`config.mk`:
```
export PLATFORM = ihp-sg13g2
export DESIGN_NAME = usb_dev_rx
export DESIGN_NICKNAME = d
export VERILOG_FILES = /design/src/rtl/usb_dev_rx.sv
export SDC_FILE = /design/constraint.sdc
export NUM_CORES = 1
export LEC_CHECK = 0
export BUFFER_PORTS_ARGS = -buffer_cell sg13g2_buf_2
export CORE_UTILIZATION = 53
export DETAILED_ROUTE_END_ITERATION = 8
export PLACE_DENSITY_LB_ADDON = 0.05
export SYNTH_ARGS = -nofsm -noshare
export SYNTH_HDL_FRONTEND = slang
export SYNTH_SLANG_ARGS = --single-unit
```
`constraint.sdc`:
```
create_clock -name clk -period 1.09 [get_ports clk]
set_input_delay 0.218 -clock clk [delete_from_list [all_inputs] [get_ports clk]]
set_output_delay 0.218 -clock clk [all_outputs]
set_load 0.05 [all_outputs]
```
`src/rtl/usb_dev_rx.sv`:
```
// usb_dev_rx: device-side USB low/full-speed packet receiver.
// Samples DP/DM once per clock, matches SYNC, NRZI-decodes, drops stuffed
// bits, assembles LSB-first bytes and closes the packet on EOP with a
// sticky status word {se1, stuff, align, eop}.
module usb_dev_rx #(
    parameter logic [6:0] MAX_BYTES = 7'd127
) (
    input  logic       clk,
    input  logic       rst,
    input  logic       dp,
    input  logic       dm,
    input  logic       rx_en,
    output logic       pkt_start,
    output logic       byte_valid,
    output logic [7:0] byte_out,
    output logic       pkt_end,
    output logic       pkt_ok,
    output logic [3:0] err,
    output logic [6:0] byte_cnt
);

    typedef enum logic [1:0] {
        ST_IDLE = 2'd0,
        ST_SYNC = 2'd1,
        ST_DATA = 2'd2,
        ST_EOP  = 2'd3
    } state_t;

    // Bit positions inside the error word
    localparam int ERR_SE1   = 3;
    localparam int ERR_STUFF = 2;
    localparam int ERR_ALIGN = 1;
    localparam int ERR_EOP   = 0;

    // Saturating increment used by the per-packet byte counter
    function automatic logic [6:0] sat_inc7(input logic [6:0] v, input logic [6:0] lim);
        logic [6:0] r;
        if (v >= lim) begin
            r = lim;
        end else begin
            r = v + 7'd1;
        end
        return r;
    endfunction

    // SYNC pattern K J K J K J K K: K on odd positions and on the last one
    function automatic logic sync_expect_k(input logic [3:0] idx);
        return idx[0] | (idx == 4'd8);
    endfunction

    // ------------------------------------------------------------------
    // State and output registers
    // ------------------------------------------------------------------
    state_t     state_q;
    logic       prev_k_q;      // previous decoded bus level, 1 = K, 0 = J
    logic [3:0] sync_idx_q;    // number of SYNC samples matched so far
    logic [2:0] ones_cnt_q;    // consecutive decoded 1s for destuffing
    logic [2:0] bit_cnt_q;     // data bits shifted into the current byte
    logic [7:0] shreg_q;
    logic [1:0] se0_cnt_q;     // SE0 samples seen in EOP, saturating at 3
    logic [3:0] err_q;
    logic [6:0] byte_cnt_q;
    logic [7:0] byte_out_q;
    logic       pkt_start_q;
    logic       byte_valid_q;
    logic       pkt_end_q;
    logic       pkt_ok_q;

    // ------------------------------------------------------------------
    // Combinational decode of the current sample
    // ------------------------------------------------------------------
    logic       is_j;
    logic       is_k;
    logic       is_se0;
    logic       is_se1;
    logic       rx_bit;
    logic       sync_match;
    logic [3:0] sync_idx_d;
    logic [7:0] shreg_d;
    logic [2:0] ones_cnt_d;
    logic       eop_bad;
    logic [3:0] err_end_d;

    // Line-state decode, NRZI bit recovery and next-value helpers
    always_comb begin
        is_j       = dp & ~dm;
        is_k       = ~dp & dm;
        is_se0     = ~dp & ~dm;
        is_se1     = dp & dm;
        // SE1 inside data is flagged but decoded as a J level (is_k = 0)
        rx_bit     = (is_k == prev_k_q);
        sync_idx_d = sync_idx_q + 4'd1;
        if (sync_expect_k(sync_idx_d)) begin
            sync_match = is_k;
        end else begin
            sync_match = is_j;
        end
        shreg_d    = {rx_bit, shreg_q[7:1]};
        if (rx_bit) begin
            ones_cnt_d = ones_cnt_q + 3'd1;
        end else begin
            ones_cnt_d = 3'd0;
        end
        // Only exactly two SE0 followed by J is a clean EOP
        eop_bad    = ~is_j | (se0_cnt_q != 2'd2);
        err_end_d  = err_q | {3'b000, eop_bad};
    end

    // Receiver FSM: SYNC match, destuffing, byte assembly, EOP and status pulses
    always_ff @(posedge clk) begin
        if (rst) begin
            state_q      <= ST_IDLE;
            prev_k_q     <= 1'b0;
            sync_idx_q   <= 4'd0;
            ones_cnt_q   <= 3'd0;
            bit_cnt_q    <= 3'd0;
            shreg_q      <= 8'd0;
            se0_cnt_q    <= 2'd0;
            err_q        <= 4'd0;
            byte_cnt_q   <= 7'd0;
            byte_out_q   <= 8'd0;
            pkt_start_q  <= 1'b0;
            byte_valid_q <= 1'b0;
            pkt_end_q    <= 1'b0;
            pkt_ok_q     <= 1'b0;
        end else begin
            // Pulses default low; each branch raises the one it needs
            pkt_start_q  <= 1'b0;
            byte_valid_q <= 1'b0;
            pkt_end_q    <= 1'b0;
            pkt_ok_q     <= 1'b0;
            if (!rx_en) begin
                // Abort: drop any partial byte, keep err/byte_cnt for inspection
                state_q   <= ST_IDLE;
                bit_cnt_q <= 3'd0;
                shreg_q   <= 8'd0;
            end else begin
                case (state_q)
                    ST_IDLE: begin
                        if (is_k) begin
                            state_q    <= ST_SYNC;
                            sync_idx_q <= 4'd1;
                        end else begin
                            state_q    <= ST_IDLE;
                        end
                    end
                    ST_SYNC: begin
                        if (!sync_match) begin
                            state_q <= ST_IDLE;
                        end else if (sync_idx_d == 4'd8) begin
                            state_q     <= ST_DATA;
                            err_q       <= 4'd0;
                            byte_cnt_q  <= 7'd0;
                            bit_cnt_q   <= 3'd0;
                            shreg_q     <= 8'd0;
                            prev_k_q    <= 1'b1;
                            // The trailing SYNC 1 already counts toward stuffing
                            ones_cnt_q  <= 3'd1;
                            pkt_start_q <= 1'b1;
                        end else begin
                            sync_idx_q <= sync_idx_d;
                        end
                    end
                    ST_DATA: begin
                        if (is_se0) begin
                            state_q   <= ST_EOP;
                            se0_cnt_q <= 2'd1;
                            if (bit_cnt_q != 3'd0) begin
                                err_q[ERR_ALIGN] <= 1'b1;
                            end else begin
                                err_q[ERR_ALIGN] <= err_q[ERR_ALIGN];
                            end
                            bit_cnt_q <= 3'd0;
                        end else begin
                            if (is_se1) begin
                                err_q[ERR_SE1] <= 1'b1;
                            end else begin
                                err_q[ERR_SE1] <= err_q[ERR_SE1];
                            end
                            prev_k_q <= is_k;
                            if (ones_cnt_q == 3'd6) begin
                                // Stuff slot: must be a transition (0), never shifted in
                                ones_cnt_q <= 3'd0;
                                if (rx_bit) begin
                                    err_q[ERR_STUFF] <= 1'b1;
                                end else begin
                                    err_q[ERR_STUFF] <= err_q[ERR_STUFF];
                                end
                            end else begin
                                shreg_q    <= shreg_d;
                                ones_cnt_q <= ones_cnt_d;
                                if (bit_cnt_q == 3'd7) begin
                                    byte_out_q   <= shreg_d;
                                    byte_valid_q <= 1'b1;
                                    bit_cnt_q    <= 3'd0;
                                    byte_cnt_q   <= sat_inc7(byte_cnt_q, MAX_BYTES);
                                end else begin
                                    bit_cnt_q <= bit_cnt_q + 3'd1;
                                end
                            end
                        end
                    end
                    ST_EOP: begin
                        if (is_se0) begin
                            if (se0_cnt_q == 2'd3) begin
                                err_q[ERR_EOP] <= 1'b1;
                            end else begin
                                se0_cnt_q <= se0_cnt_q + 2'd1;
                                // Reaching a third SE0 already makes the EOP too long
                                if (se0_cnt_q == 2'd2) begin
                                    err_q[ERR_EOP] <= 1'b1;
                                end else begin
                                    err_q[ERR_EOP] <= err_q[ERR_EOP];
                                end
                            end
                        end else begin
                            err_q     <= err_end_d;
                            pkt_end_q <= 1'b1;
                            pkt_ok_q  <= (err_end_d == 4'd0);
                            state_q   <= ST_IDLE;
                        end
                    end
                    default: begin
                        state_q <= ST_IDLE;
                    end
                endcase
            end
        end
    end

    assign pkt_start  = pkt_start_q;
    assign byte_valid = byte_valid_q;
    assign byte_out   = byte_out_q;
    assign pkt_end    = pkt_end_q;
    assign pkt_ok     = pkt_ok_q;
    assign err        = err_q;
    assign byte_cnt   = byte_cnt_q;

endmodule

```
`ihp-sg13g2_excerpts/config.mk`:
```
# From ihp-sg13g2/config.mk (excerpt)
# The design's config.mk overrides what is set with ?=.
export DONT_USE_CELLS += \
sg13g2_lgcp_1 \
sg13g2_sighold \
sg13g2_slgcp_1 \
sg13g2_dfrbp_2
export CORE_MARGIN ?= 17.5
export PLACE_DENSITY ?= 0.65
export MIN_ROUTING_LAYER    ?= Metal2
export MAX_ROUTING_LAYER    ?= Metal5
```
`ihp-sg13g2_excerpts/tech.lef`:
```
# From ihp-sg13g2/lef/sg13g2_tech.lef (excerpt)
LAYER Metal2
  TYPE ROUTING ;
  DIRECTION VERTICAL ;
  PITCH 0.48 ;
  WIDTH 0.20 ;
END Metal2
LAYER Metal3
  TYPE ROUTING ;
  DIRECTION HORIZONTAL ;
  PITCH 0.42 ;
  WIDTH 0.20 ;
END Metal3
LAYER Metal4
  TYPE ROUTING ;
  DIRECTION VERTICAL ;
  PITCH 0.48 ;
  WIDTH 0.20 ;
END Metal4
LAYER Metal5
  TYPE ROUTING ;
  DIRECTION HORIZONTAL ;
  PITCH 0.42 ;
  WIDTH 0.20 ;
END Metal5
# From ihp-sg13g2/lef/sg13g2_stdcell.lef (excerpt)
SITE CoreSite
  CLASS CORE ;
  SIZE 0.48 BY 3.78 ;
END CoreSite
```
`ihp-sg13g2_excerpts/setRC.tcl`:
```
# From ihp-sg13g2/setRC.tcl (excerpt)
# Resistance in kohm and capacitance in pF, per um of wire. Final timing uses extracted values instead.
set_layer_rc -layer Metal2 -resistance 2.53519E-03 -capacitance 1.69121E-04
set_layer_rc -layer Metal3 -resistance 1.54329E-03 -capacitance 1.82832E-04
set_layer_rc -layer Metal4 -resistance 6.31424E-04 -capacitance 1.66454E-04
set_layer_rc -layer Metal5 -resistance 6.84051E-04 -capacitance 8.57431E-05
set_wire_rc -signal -resistance 2.07259E-03 -capacitance 1.73072E-04
set_wire_rc -clock -resistance 2.48603E-03 -capacitance 1.44812E-04
```
`ihp-sg13g2_excerpts/cells.lib`:
```
/* An excerpt, not the whole library; the values are those that the flow read. Cells: for some kinds
   of gate, the type with the most instances after synthesis of the first run. Some cells of the
   worst setup path after synthesis of the first run are included. Delay tables are given for some
   arcs of that path. Further tables are examples, with their first few index points only. Other
   cells, attributes and tables are omitted. */
/* ihp-sg13g2/lib/sg13g2_stdcell_typ_1p20V_25C.lib */
library (sg13g2_stdcell_typ_1p20V_25C) {
  delay_model : table_lookup;
  capacitive_load_unit (1,pf);
  leakage_power_unit : "1pW";
  time_unit : "1ns";
  voltage_unit : "1V";
  nom_temperature : 25;
  nom_voltage : 1.2;
  operating_conditions (sg13g2_stdcell_typ_1p20V_25C) {
    process : 1;
    temperature : 25;
    voltage : 1.2;
  }
  lu_table_template (TIMING_DELAY_7x7ds1) {
    variable_1 : input_net_transition;
    variable_2 : total_output_net_capacitance;
  }
  power_lut_template (passive_POWER_7x1ds1) {
    variable_1 : input_transition_time;
  }
  cell (sg13g2_a21oi_1) {
    area : 9.072;
    cell_leakage_power : 114.477;
    pin (Y) {
      direction : "output";
      function : "!((A1*A2)+B1)";
      timing () {
        related_pin : "A1";
        timing_sense : negative_unate;
        timing_type : combinational;
        cell_rise (TIMING_DELAY_7x7ds1) {
          index_1 ("0.0186, 0.0966, 0.174, 0.3294, 0.6408, 1.263, 2.5074");
          index_2 ("0.001, 0.0234, 0.039, 0.0648, 0.108, 0.18, 0.3");
          values ( \
            "0.0469102, 0.178703, 0.268736, 0.417645, 0.666346, 1.08112, 1.77306", \
            "0.0726478, 0.211162, 0.301619, 0.450773, 0.700058, 1.11469, 1.80719", \
            "0.0867366, 0.238452, 0.33006, 0.479457, 0.728737, 1.14493, 1.8359", \
            "0.104241, 0.286579, 0.384197, 0.536899, 0.787412, 1.20277, 1.8944", \
            "0.123357, 0.362764, 0.476565, 0.644055, 0.90416, 1.32262, 2.015", \
            "0.142695, 0.469674, 0.613915, 0.814119, 1.10644, 1.5496, 2.25152", \
            "0.167298, 0.610371, 0.806202, 1.06678, 1.42268, 1.93598, 2.69387" \
          );
        }
      }
    }
    pin (A1) {
      direction : "input";
      capacitance : 0.00301392;
    }
    pin (A2) {
      direction : "input";
      capacitance : 0.00304949;
    }
    pin (B1) {
      direction : "input";
      capacitance : 0.00287829;
    }
  }
  cell (sg13g2_and4_1) {
    area : 14.5152;
    pin (X) {
      direction : "output";
      function : "(A*B*C*D)";
      timing () {
        related_pin : "B";
        timing_sense : positive_unate;
        timing_type : combinational;
        cell_rise (TIMING_DELAY_7x7ds1) {
          index_1 ("0.0186, 0.0966, 0.174, 0.3294, 0.6408, 1.263, 2.5074");
          index_2 ("0.001, 0.0234, 0.039, 0.0648, 0.108, 0.18, 0.3");
          values ( \
            "0.127583, 0.210797, 0.255763, 0.328406, 0.44857, 0.647727, 0.979931", \
            "0.157046, 0.240545, 0.285983, 0.35858, 0.478557, 0.678141, 1.0117", \
            "0.18056, 0.26552, 0.311143, 0.383898, 0.504006, 0.703886, 1.036", \
            "0.217087, 0.304998, 0.350972, 0.42413, 0.544678, 0.744496, 1.07682", \
            "0.270831, 0.3647, 0.411112, 0.48413, 0.604255, 0.804193, 1.13718", \
            "0.345623, 0.453648, 0.501508, 0.574126, 0.69408, 0.894551, 1.22651", \
            "0.453219, 0.583462, 0.636456, 0.712449, 0.833553, 1.03429, 1.36555" \
          );
        }
      }
    }
    pin (A) {
      direction : "input";
      capacitance : 0.00236977;
    }
    pin (B) {
      direction : "input";
      capacitance : 0.00249579;
    }
    pin (C) {
      direction : "input";
      capacitance : 0.00249119;
    }
    pin (D) {
      direction : "input";
      capacitance : 0.00249915;
    }
  }
  cell (sg13g2_dfrbpq_1) {
    area : 48.9888;
    cell_leakage_power : 510.516;
    pin (Q) {
      direction : "output";
      function : "IQ";
    }
    pin (CLK) {
      direction : "input";
      capacitance : 0.00276968;
      internal_power () {
        rise_power (passive_POWER_7x1ds1) {
          index_1 ("0.0186, 0.0966");
          values ( \
            "0.0110468, 0.0106605" \
          );
        }
      }
    }
    pin (D) {
      direction : "input";
      capacitance : 0.00141962;
    }
    pin (RESET_B) {
      direction : "input";
      capacitance : 0.00508666;
    }
    ff (IQ,IQN) {
      clear : "RESET_B'";
      clocked_on : "CLK";
      next_state : "D";
    }
  }
  cell (sg13g2_nand3_1) {
    area : 9.072;
    cell_leakage_power : 87.1848;
    pin (Y) {
      direction : "output";
      function : "!(A*B*C)";
    }
    pin (A) {
      direction : "input";
      capacitance : 0.00287977;
    }
    pin (B) {
      direction : "input";
      capacitance : 0.00300949;
    }
    pin (C) {
      direction : "input";
      capacitance : 0.00297917;
    }
  }
}
```
# Yosys cells after proc, flatten, opt, wreduce, memory -nomap -nowiden
# Index checks and enable logic that the tools add are counted.
# word_totals
regBits	46
in_bits	5
out_inout_bits	23
# classes
add_sub_neg	5
n_lt_le_gt_ge	1
n_eq_ne	28
muxes	60
bitwise	17
n_reduce_logical	25
# ops
op	count
2-to-1 mux 7 bit	6
2-to-1 mux 3 bit	11
2-to-1 mux 8 bit	4
!= test 2 bit, second input constant	16
AND reduction 5 bit	6
AND reduction 7 bit	3
2-to-1 mux 4 bit	5
2-to-1 mux 1 bit	16
2-to-1 mux 2 bit	8
one-hot mux 8 bit (2 select lines)	1
one-hot mux 7 bit (2 select lines)	1
one-hot mux 3 bit (2 select lines)	2
inverter 1 bit	10
one-hot mux 3 bit (3 select lines)	1
== test 2 bit, second input constant	4
one-hot mux 2 bit (4 select lines)	1
one-hot mux 4 bit (2 select lines)	1
AND reduction 8 bit	1
nonzero test 2 bit	4
OR reduction 4 bit	2
adder 7 x 1 -> 7 bit, second input constant	1
>= comparator 7 bit, second input constant	1
adder 3 x 1 -> 3 bit, second input constant	2
== test 3 bit, second input constant	2
20 further kinds	27

# Longest topological paths before layout
# Gate-level depths: netlist of the first run.
# depth
ltp_word	7
ltp_mapped	7
mapped_depth_nobuf	5

# Least setup slack after synthesis of the first run
# No wires, ideal clock.
# synth_path
path_kind	register -> register
from	register byte_cnt_q[1] (netlist: byte_cnt[1])
to	register byte_cnt_q[0] (netlist: byte_cnt[0])
setup_time_ns	0.126
arrival_ns	1.103
t_required_ns	0.964
setup_slack_ns	-0.140
path_stages_with_launch	7
path_buffers	1
path_cell_list	dfrbpq_1 -> and4_1 -> buf_4 -> nand4_1 -> a21oi_1 -> nand3_1 -> a21oi_1
# synth_via
elab_chain_len	6
# synth_lines
element	line_no	text
start, declared	62	logic [6:0] byte_cnt_q;
start signal, assigned	196	byte_cnt_q <= sat_inc7(byte_cnt_q, MAX_BYTES);
>= comparator 7 bit	38	if (v >= lim) begin
2-to-1 mux 7 bit	38	
2-to-1 mux 7 bit	192	if (bit_cnt_q == 3'd7) begin
2-to-1 mux 7 bit	181	if (ones_cnt_q == 3'd6) begin
2-to-1 mux 7 bit	165	if (is_se0) begin
one-hot mux 7 bit (2 select lines)	138	case (state_q)
# No other way between the ends. The select of a mux whose other input is x is not followed.
# A chain may end at the register's enable or synchronous reset.

# Final worst setup path of the first run
# layout_path
from	register sync_idx_q[3]
to	register byte_cnt_q[1] (netlist: byte_cnt[1])
# layout_via
elab_chain_len	6
elab_cells_between_ends	7
classes_between	add/sub (1); eq/ne (3); mux (1); bitwise (1); reduce/logical (1)
# layout_lines
element	line_no	text
start, declared	56	logic [3:0] sync_idx_q;
start signal, assigned	161	sync_idx_q <= sync_idx_d;
adder 4 x 1 -> 4 bit (*)	92	sync_idx_d = sync_idx_q + 4'd1;
== test 4 bit (*)	48, 150	
bitwise OR 1 bit	48	return idx[0] | (idx == 4'd8);
2-to-1 mux 1 bit	93	if (sync_expect_k(sync_idx_d)) begin
!= test 2 bit (no source line)	n/a	
AND reduction 7 bit (no source line) (*)	n/a	
# Mark *: on every way between the ends. The rest lies on a longest branch, timed or not.

# Use of the excerpt's cells after synthesis of the first run
# synth_cell_usage
lib_cell	count	total_area_um2
dfrbpq_1	45	2204.5
a21oi_1	31	281.2
nand3_1	20	181.4
and4_1	2	29.0
types not in the excerpt (32)	176	1888.7
all cells	274	4584.9

# Cell delays on the worst setup path before layout of the first run
# No wires, ideal clock.
# synth_path_start
path_kind	register -> register
launch_clk_at_ns	0.0000
# synth_arcs
lib_cell	pins	edges	input_transition_ns	load_cap_pF	arc_delay_ns
dfrbpq_1	CLK -> Q	rise -> rise	0.0000	0.0669	0.3335
and4_1	B -> X	rise -> rise	0.2775	0.0039	0.2160
buf_4	A -> X	rise -> rise	0.0489	0.0195	0.1022
nand4_1	D -> Y	rise -> fall	0.0378	0.0122	0.1787
a21oi_1	A2 -> Y	fall -> rise	0.2028	0.0031	0.1185
nand3_1	C -> Y	rise -> fall	0.0719	0.0030	0.0874
a21oi_1	A1 -> Y	fall -> rise	0.0721	0.0014	0.0671
# synth_capture
arrival_ns	1.1035
t_required_ns	0.9639
setup_slack_ns	-0.1396

==> results of run 1 <==
-- worst max-delay path, delay by kind of cell (launching register included) --
kind | cells | cell delay, ns
buf+inv | 2 | 0.25
compound gates | 4 | 0.47
simple gates | 1 | 0.15
flops | 1 | 0.19
-- state kept, by name (all words and copies together) (netlist names) --
name	flops
bit_cnt_q	3
byte_cnt	7
byte_out	8
byte_valid	1
err	4
ones_cnt_q	3
pkt_end	1
pkt_ok	1
pkt_start	1
prev_k_q	1
se0_cnt_q	2
shreg_q	7
state_q	2
sync_idx_q	4
-- cell families (layout without fill, tap and decap cells) --
family | after synthesis | in the layout | share of synthesized area [%]
and+or+nand+nor | 122 | 122 | 25.4
AOI/OAI and AO/OA | 66 | 66 | 14.6
DFF | 45 | 45 | 48.1
buffers and inverters | 26 | 149 | 6.37
muxes | 11 | 11 | 4.35
xor gates and xnor gates | 3 | 3 | 0.950
other | 1 | 45 | 0.158
-- cells in the final DEF, fill, tap and decap left out, types with 3 or more instances in the layout --
cell	netlist	layout
buf_1	4	73
tiehi	1	45
buf_2	1	43
dfrbpq_1	45	35
a21oi_1	31	25
nand3_1	20	20
o21ai_1	17	17
inv_1	12	15
buf_4	4	14
nand2_1	19	13
and2_1	13	13
nor2_1	13	13
mux2_1	11	11
dfrbpq_2	0	10
nand4_1	8	8
nand2b_1	7	7
nor3_1	10	7
nand2_2	1	7
a21oi_2	1	7
a221oi_1	6	6
a21o_1	8	6
nor2b_1	6	6
nor3_2	2	5
and3_1	4	4
nor4_1	6	4
buf_8	3	4
nor4_2	1	3
nand3b_1	3	3
xnor2_1	3	3
a22oi_1	3	3
-- timing repair --
action / in CTS / in global routing
endpoints found under the setup margin: 26 / 38
pin swaps: 11 / 24
setup buffers: 9 / 8
resized for setup: 12 / 26
-- per-stage QoR --
stage	utilization (%)	cell area, sq um
2_1_floorplan	-	4920
3_3_place_gp	66.3	5570
3_5_place_dp	66.3	5570
4_1_cts	69.7	5860
5_1_grt	71.8	6030
6_report	71.8	6030
-- worst paths after layout --
path	slack (ns)	end	startpoint	depth (start not counted)
worst max-delay path	-0.09	byte_cnt[1]	sync_idx_q[3]	7
worst min-delay path	0.30	pkt_end	rst	5
worst max register to register	-0.09	byte_cnt[1]	sync_idx_q[3]	7
worst min register to register	0.30	shreg_q[1]	shreg_q[1]	2
-- area by class of cell --
type                       count  area, sq um  share of cell area (%)
sequential                    45         2220                    36.9
multi-input combinational    202         2180                    36.2
timing repair buffer         121         1060                    17.5
tie                           45          327                    5.42
clock buffer                  13          160                    2.65
inverter                      12         65.3                    1.08
clock inverter                 3         16.3                   0.271
-- metal layers --
layer | vias up | track usage [%] | wire length (um)
Metal5 | - | 0 | 0
Metal4 | 0 | 0 | 326
Metal3 | 67 | 11.7 | 3630
Metal2 | 1067 | 20.8 | 4990
Metal1 | 1300 | - | -
-- power by group --
group / switching, uW / internal, uW
combinational: 92.6 / 54.7
clock: 389 / 353
sequential: 1.57 / 2230
==> impl_metrics.ini, run 1 <==
[status]
status = complete, but fails checks
failed_checks = setup timing

[yosys]
synth_cell_types = 36
synthTopCellsByArea = dfrbpq_1 48%, a21oi_1 6.1%, mux2_1 4.4%
synth_commonest_cells = 45 x dfrbpq_1, 31 x a21oi_1, 20 x nand3_1
seq_area_frac_synth_pct = 48.1
yosys_warnings = 1
yosysMostFrequentCell = dfrbpq_1
netlist_area_sq_mm = 0.00458
synthCells = 274
ys_ff_latch = 45
postSynthAreaPerCell_sq_um = 16.7
synthFlopType = dfrbpq_1
synth_top_cell_by_area = dfrbpq_1
synth.top_cell.area_share_pct = 48.1

[timing]
min_period_ns = 1.18
setup_viol = 23
slew_headroom_pct = 91.2
fin_tns_setup_ns = -1.07
drv_fanout = 0
rsz0062_at_grt = yes
hold_viol_final = 0
tightest_slew_ns = 0.221
fmax_mhz = 848
slew_violations = 0
hold_slack_ns = 0.296
post-route-period-util_pct = 108
worst_slack_ns = -0.0890
finClkSkew_ns = 0.00842

[place]
gp_congestion = 0.452
dp_slack_ns = -0.177
port_buffers = 27
place_inst = 410
dp_hpwl_mm = 6.82

[run]
maxCapViolations = 0

[pwr]
p_per_area_mw_per_mm2 = 517
power_uw = 3120
leakagePower_uw = 0.172
peakVddDrop_mv = 3.86

[critical_path]
startpoint_type = flip-flop
cp_max_fo = 6
end_kind = flip-flop
cp.arrival_ns = 1.29
worst_path_max_delay_cell = a221oi_1
crit_chain = nand3b_1, a221oi_1, buf_1, a21oi_2, buf_4, o21ai_1, a21oi_1
cpPeakStageDelay_ns = 0.22
critPathRequiredTime_ns = 1.20
critPathKind = reg -> reg

[die]
initial_core_util_pct = 54.6
num_rows = 24
die_area_sq_mm = 0.0164
taps = 0
chipWidth_um = 128
coreArea_sq_mm = 0.00840
io_pins = 28
die_y_um = 128

[global_route]
grt_pass1_vias = 2430
grt_pass1_wl_mm = 14.4
grt_use_total_pct = 7.85
grt_overflow = 0
antenna_found_initial = 0
grt_max_degree = 9

[final_layout]
nFillCells = 442
antenna_cells = 0
final_cells = 441
syn_to_final_growth_pct = 31.5
layout-drive-gt1-share_pct = 22.9
nNetsFinal = 441

[routing]
wl_per_cell_um = 20.3
via_per_inst = 5.52
drc = 0
finalWirelength_mm = 8.94
ant_nets = 0
via_count = 2434
drt_iter0_drc = 151
drt-pass1-iter-count = 4

[cts]
clock_latency_ns = 0.24
htree_levels = 3
numCtsBuffers = 9
holdBufCountCts = 0
cts_sinks = 45
clkTransAtPathRegs_ns = 0.05
cts_tree = built
cts_buffer_depth = 2
clockRootBuffer = buf_4

[min_path]
hold_class = in -> reg
Power figures use the tool's default switching activity.
==> run 2, diff against run 1 <==
--- a/config.mk
+++ b/config.mk
@@ -6,7 +6,7 @@
 export NUM_CORES = 1
 export LEC_CHECK = 0
 export BUFFER_PORTS_ARGS = -buffer_cell sg13g2_buf_2
-export CORE_UTILIZATION = 53
+export CORE_UTILIZATION = 57
 export DETAILED_ROUTE_END_ITERATION = 8
 export PLACE_DENSITY_LB_ADDON = 0.05
 export SYNTH_ARGS = -nofsm -noshare
==> constraint.sdc (replaced) <==
create_clock -name clk -period 1.28 [get_ports clk]
set_input_delay 0.256 -clock clk [delete_from_list [all_inputs] [get_ports clk]]
set_output_delay 0.256 -clock clk [all_outputs]
set_load 0.05 [all_outputs]
==> run 2 against run 1 <==
  * The run now ends clean
  * Final cell count down 12%
  * Via count down 6.3%
  * Clock skew about the same
  * Routed wire length down 9.3%
  * Die area down 5.1%
  * Count of clock-buffer cells in the layout down 4
  * Combinational power down 29%
  * Register-to-register slack better by 0.18 ns
  * Clock power down 22%
  * Non-clock buffer count down 48
  * Sequential share of layout area up 3.6 points
  * Total power down 17%
==> impl_metrics.ini, run 2 (synthesis results as in run 1) <==
[status]
status = complete, no violations

[final_layout]
antenna_cells = 0
syn_to_final_growth_pct = 19.2
nNetsFinal = 393
mostFrequentLayoutCells = 45 x tiehi, 42 x dfrbpq_1, 41 x buf_1, 29 x a21oi_1, 29 x buf_2
largest_register_ffs = 8
final_cells = 389
final_common_cell = tiehi
layout-drive-gt1-share_pct = 15.2

[critical_path]
critPathRequiredTime_ns = 1.39
path_delay_family = simple AND/OR/NAND/NOR gates
cpPeakStageDelay_ns = 0.22
reg2reg_slack_ns = 0.09
worst_path_max_delay_cell = dfrbpq_2
startpoint_type = flip-flop
reg2reg_from = state_q[0]
reg2reg_to = byte_cnt[2]
cp.buffers_inverters = 1
critPathKind = reg -> reg
critical_path.endpoint = byte_cnt[2]
crit_chain = nor2b_2, nand3_1, a22oi_1, buf_1, nand3_1, a21oi_1
reg2regPathDepth = 6
crit_cells = 6
cp_max_fo = 6
end_kind = flip-flop
crit_top_cell = nand3_1
cp.arrival_ns = 1.29
crit_path_start = state_q[0]

[timing]
drv_fanout = 0
finClkSkew_ns = 0.00821
slew_violations = 0
fmax_mhz = 843
rsz0062_at_grt = yes
min_period_ns = 1.19
post-route-period-util_pct = 92.7
hold_viol_final = 0
slew_headroom_pct = 88.9
fin_tns_setup_ns = 0
tightest_slew_ns = 0.279
setup_viol = 0

[die]
coreArea_sq_mm = 0.00776
die_y_um = 125
die_area_sq_mm = 0.0155
taps = 0
chipWidth_um = 125
io_pins = 28
num_rows = 23
initial_core_util_pct = 59.1

[pwr]
p_per_area_mw_per_mm2 = 472
p_sw_uw = 382
switching_share_pct = 14.8
clockPowerShare_pct = 22.3
p_int_uw = 2200
p_seq_share_pct = 73.7
peakVddDrop_mv = 4.92
leakagePower_uw = 0.163
power_uw = 2580
comb_power_share_pct = 4.1

[global_route]
grt_overflow = 0
grt_max_degree = 9
grt_pass1_wl_mm = 13.4
antenna_found_initial = 0
grt_pass1_vias = 2291
grt_use_total_pct = 7.61

[cts]
cts_tree = built
clkTransAtPathRegs_ns = 0.05
numCtsBuffers = 9
clock_latency_ns = 0.23
cts_buffer_depth = 2
htree_levels = 3
cts_sinks = 45
clockRootBuffer = buf_4

[routing]
drt-pass1-iter-count = 4
via_count = 2281
drt_iter0_drc = 120
ant_nets = 0
wl_per_cell_um = 20.9
via_per_inst = 5.86
finalWirelength_mm = 8.11
drc = 0

[run]
maxCapViolations = 0

[place]
gp_congestion = 0.455
port_buffers = 27
dp_hpwl_mm = 6.29
place_inst = 369

[min_path]
hp-start = rst
hold_class = in -> reg
[run 2: repair_timing]
action | CTS | global route
endpoints found under the hold margin | 0 | 0
hold buffers | 0 | 0
resized for setup | 0 | 7
setup buffers | 0 | 8
endpoints found under the setup margin | 0 | 21
[run 2: cell type report]
cell class              instances  area (sq um)
fillers                       392          2300
flip-flops and latches         45          2210
multi-input cells             202          2100
repair buffers                 73           622
tie cells                      45           327
clock buffers                   9           131
inverters                      12          65.3
clock inverters                 3          16.3
[run 2: stage by stage]
step / cell area, sq um / hold WS, ns / setup slack [ns] / utilization [%]
final: 5470 / 0.277 / 0.0934 / 70.4
after floorplan: 4900 / 0.273 / 0.0504 / -
after detailed placement: 5230 / 0.294 / -0.0208 / 67.4
after CTS: 5380 / 0.270 / 0.0418 / 69.3
after global placement: 5230 / 0.283 / 0.0165 / 67.4
after global routing: 5470 / 0.286 / -0.0155 / 70.4
[run 2: worst min-delay path by stage]
stage,endpoint,slack (ns),cells past startpoint
2_1_floorplan,shreg_q[1],0.27,2
3_3_place_gp,shreg_q[1],0.28,2
3_5_place_dp,pkt_ok,0.29,1
4_1_cts,pkt_end,0.27,4
5_1_grt,pkt_end,0.29,4
6_report,pkt_end,0.28,4
[run 2: per-layer routing]
| metal | wire length (um) | track usage, % | part of all wire [%] | up-vias |
|---|---|---|---|---|
| Metal5 | 12 | 0 | 0.15 | - |
| Metal4 | 401 | 0 | 4.9 | 4 |
| Metal3 | 3430 | 11.7 | 42 | 74 |
| Metal2 | 4270 | 19.8 | 53 | 1001 |
| Metal1 | - | - | - | 1202 |
[run 2: power groups by stage]
stage	Clock (uW)	Combinational (uW)	Sequential, uW
final	576	105	1900
after global routing	654	118	1900
after CTS	595	99.8	1900
after detailed placement	0	99.6	1930
after global placement	0	99.0	1930
after floorplan	0	72.2	1920
[run 2: worst reg2reg max path: stages, from the launching register on]
cell and delay [ns]:
dfrbpq_2 0.22, nor2b_2 0.18, nand3_1 0.14, a22oi_1 0.21, buf_1 0.14, nand3_1 0.10, a21oi_1 0.08
==> run 3, diff against run 2 <==
==> constraint.sdc (replaced) <==
create_clock -name clk -period 1.45 [get_ports clk]
set_input_delay 0.29 -clock clk [delete_from_list [all_inputs] [get_ports clk]]
set_output_delay 0.29 -clock clk [all_outputs]
set_load 0.05 [all_outputs]
==> run 3 against run 2 <==
  * Worst hold slack better by 0.013 ns
  * Largest power group unchanged
  * Setup slack better by 0.026 ns
  * Highest routed layer is now Metal4
  * Cell area is 3.9% lower
  * Via count down 4.9%
==> impl_metrics.ini, run 3 (synthesis results as in run 1) <==
[status]
status = complete, no violations

[pwr]
leakagePower_uw = 0.171
p_per_area_mw_per_mm2 = 431
peakVddDrop_mv = 2.37

[die]
num_rows = 23
initial_core_util_pct = 59.1
taps = 0
die_y_um = 125
io_pins = 28
die_area_sq_mm = 0.0155
coreArea_sq_mm = 0.00776
chipWidth_um = 125

[final_layout]
nFillCells = 409
layout-drive-gt1-share_pct = 13.3
mostFrequentLayoutCells = 45 x dfrbpq_1, 45 x tiehi, 31 x a21oi_1, 29 x buf_2, 23 x buf_1
utilization_pct = 67.7
largest_register_ffs = 8
nNetsFinal = 372
final_cells = 368
finalInstanceArea_sq_mm = 0.00525
syn_to_final_growth_pct = 14.6
antenna_cells = 0
layout.area.seq_sq_mm = 0.00220
multi_input_area_sq_mm = 0.00208

[routing]
via_count = 2169
finalWirelength_mm = 7.87
ant_nets = 0
drt-pass1-iter-count = 4
drc = 0
wl_per_cell_um = 21.4
via_per_inst = 5.89
drt_iter0_drc = 123

[cts]
clockRootBuffer = buf_4
cts_sinks = 45
numCtsBuffers = 9
cts_buffer_depth = 2
htree_levels = 3
cts_setup_buffers = 0
clkTransAtPathRegs_ns = 0.05
clock_latency_ns = 0.24
holdBufCountCts = 0
cts_resized = 0
cts_tree = built

[min_path]
hold_class = in -> reg
whs_endpoint = pkt_end
min_path_cells = 3
hp-start = rx_en

[timing]
fin_tns_setup_ns = 0
tightest_slew_ns = 0.315
finClkSkew_ns = 0.00989
drv_fanout = 0
rsz0062_at_grt = no
slew_headroom_pct = 87.5
hold_viol_final = 0
hold_slack_ns = 0.291
min_period_ns = 1.33
slew_violations = 0
setup_viol = 0
post-route-period-util_pct = 91.8
fmax_mhz = 752

[critical_path]
worst_path_max_delay_cell = dfrbpq_1
end_kind = flip-flop
crit_path_start = sync_idx_q[1]
critPathRequiredTime_ns = 1.54
startpoint_type = flip-flop
reg2reg_from = sync_idx_q[1]
reg2reg_to = byte_cnt[5]
crit_chain = nand3b_1, and2_1, a21oi_1, buf_1, nor2_1, a221oi_1
reg2reg_slack_ns = 0.12
cpPeakStageDelay_ns = 0.26
cp_max_fo = 7
reg2regPathDepth = 6
cp.arrival_ns = 1.42
critPathKind = reg -> reg

[global_route]
grt_pass1_wl_mm = 12.7
grt_pass1_vias = 2153
grt_use_total_pct = 7.33
busiest_layer = Metal2
grt_overflow = 0
grtUsagemetal3_pct = 11.4
antenna_found_initial = 0
grt_use_metal4_pct = 0
grt_max_degree = 9
grtUsagemetal2_pct = 18.9

[place]
gp_congestion = 0.465
place_inst = 354
place_area_sq_mm = 0.00509
dp_hpwl_mm = 6.03
port_buffers = 27

[run]
maxCapViolations = 0
run 3: critical path: cells and delay by family, from the launching register on:
kind	cells	cell delay, ns
flip-flops	1	0.26
buffers and inverters	1	0.19
AO/OA/AOI/OAI	2	0.34
AND/OR/NAND/NOR	3	0.40
run 3: layout make-up:
| type | instances | share of cell area, % |
|---|---|---|
| Inverter | 12 | 1.24 |
| Timing Repair Buffer | 52 | 8.18 |
| Multi-Input combinational cell | 202 | 39.6 |
| Clock inverter | 3 | 0.311 |
| Clock buffer | 9 | 2.49 |
| Sequential cell | 45 | 42.0 |
| Tie cell | 45 | 6.22 |
run 3: how the worst max path moves through the flow:
stage	endpoint	slack, ns
after global placement	shreg_q[6]	0.11
after global routing	byte_cnt[5]	0.02
after detailed placement	shreg_q[3]	0.1
final	byte_cnt[5]	0.12
after CTS	byte_cnt[5]	0.14
after floorplan	byte_cnt[0]	0.22
run 3: per-layer routing:
layer / wire [um] / vias up
Metal1: - / 1156
Metal3: 3450 / 30
Metal4: 141 / 0
Metal2: 4280 / 983
Metal5: 0 / -
run 3: metrics by stage:
step / setup WS, ns / total power, uW
3_5_place_dp: 0.0994 / 1780
3_3_place_gp: 0.109 / 1780
2_1_floorplan: 0.220 / 1760
5_1_grt: 0.0204 / 2350
6_report: 0.120 / 2270
4_1_cts: 0.136 / 2290
run 3: report_power, final:
part	total, uW	switching (uW)	internal, uW
combinational	81.5	58.9	22.6
clock	507	273	234
sequential	1680	1.73	1680
total	2270	333	1930
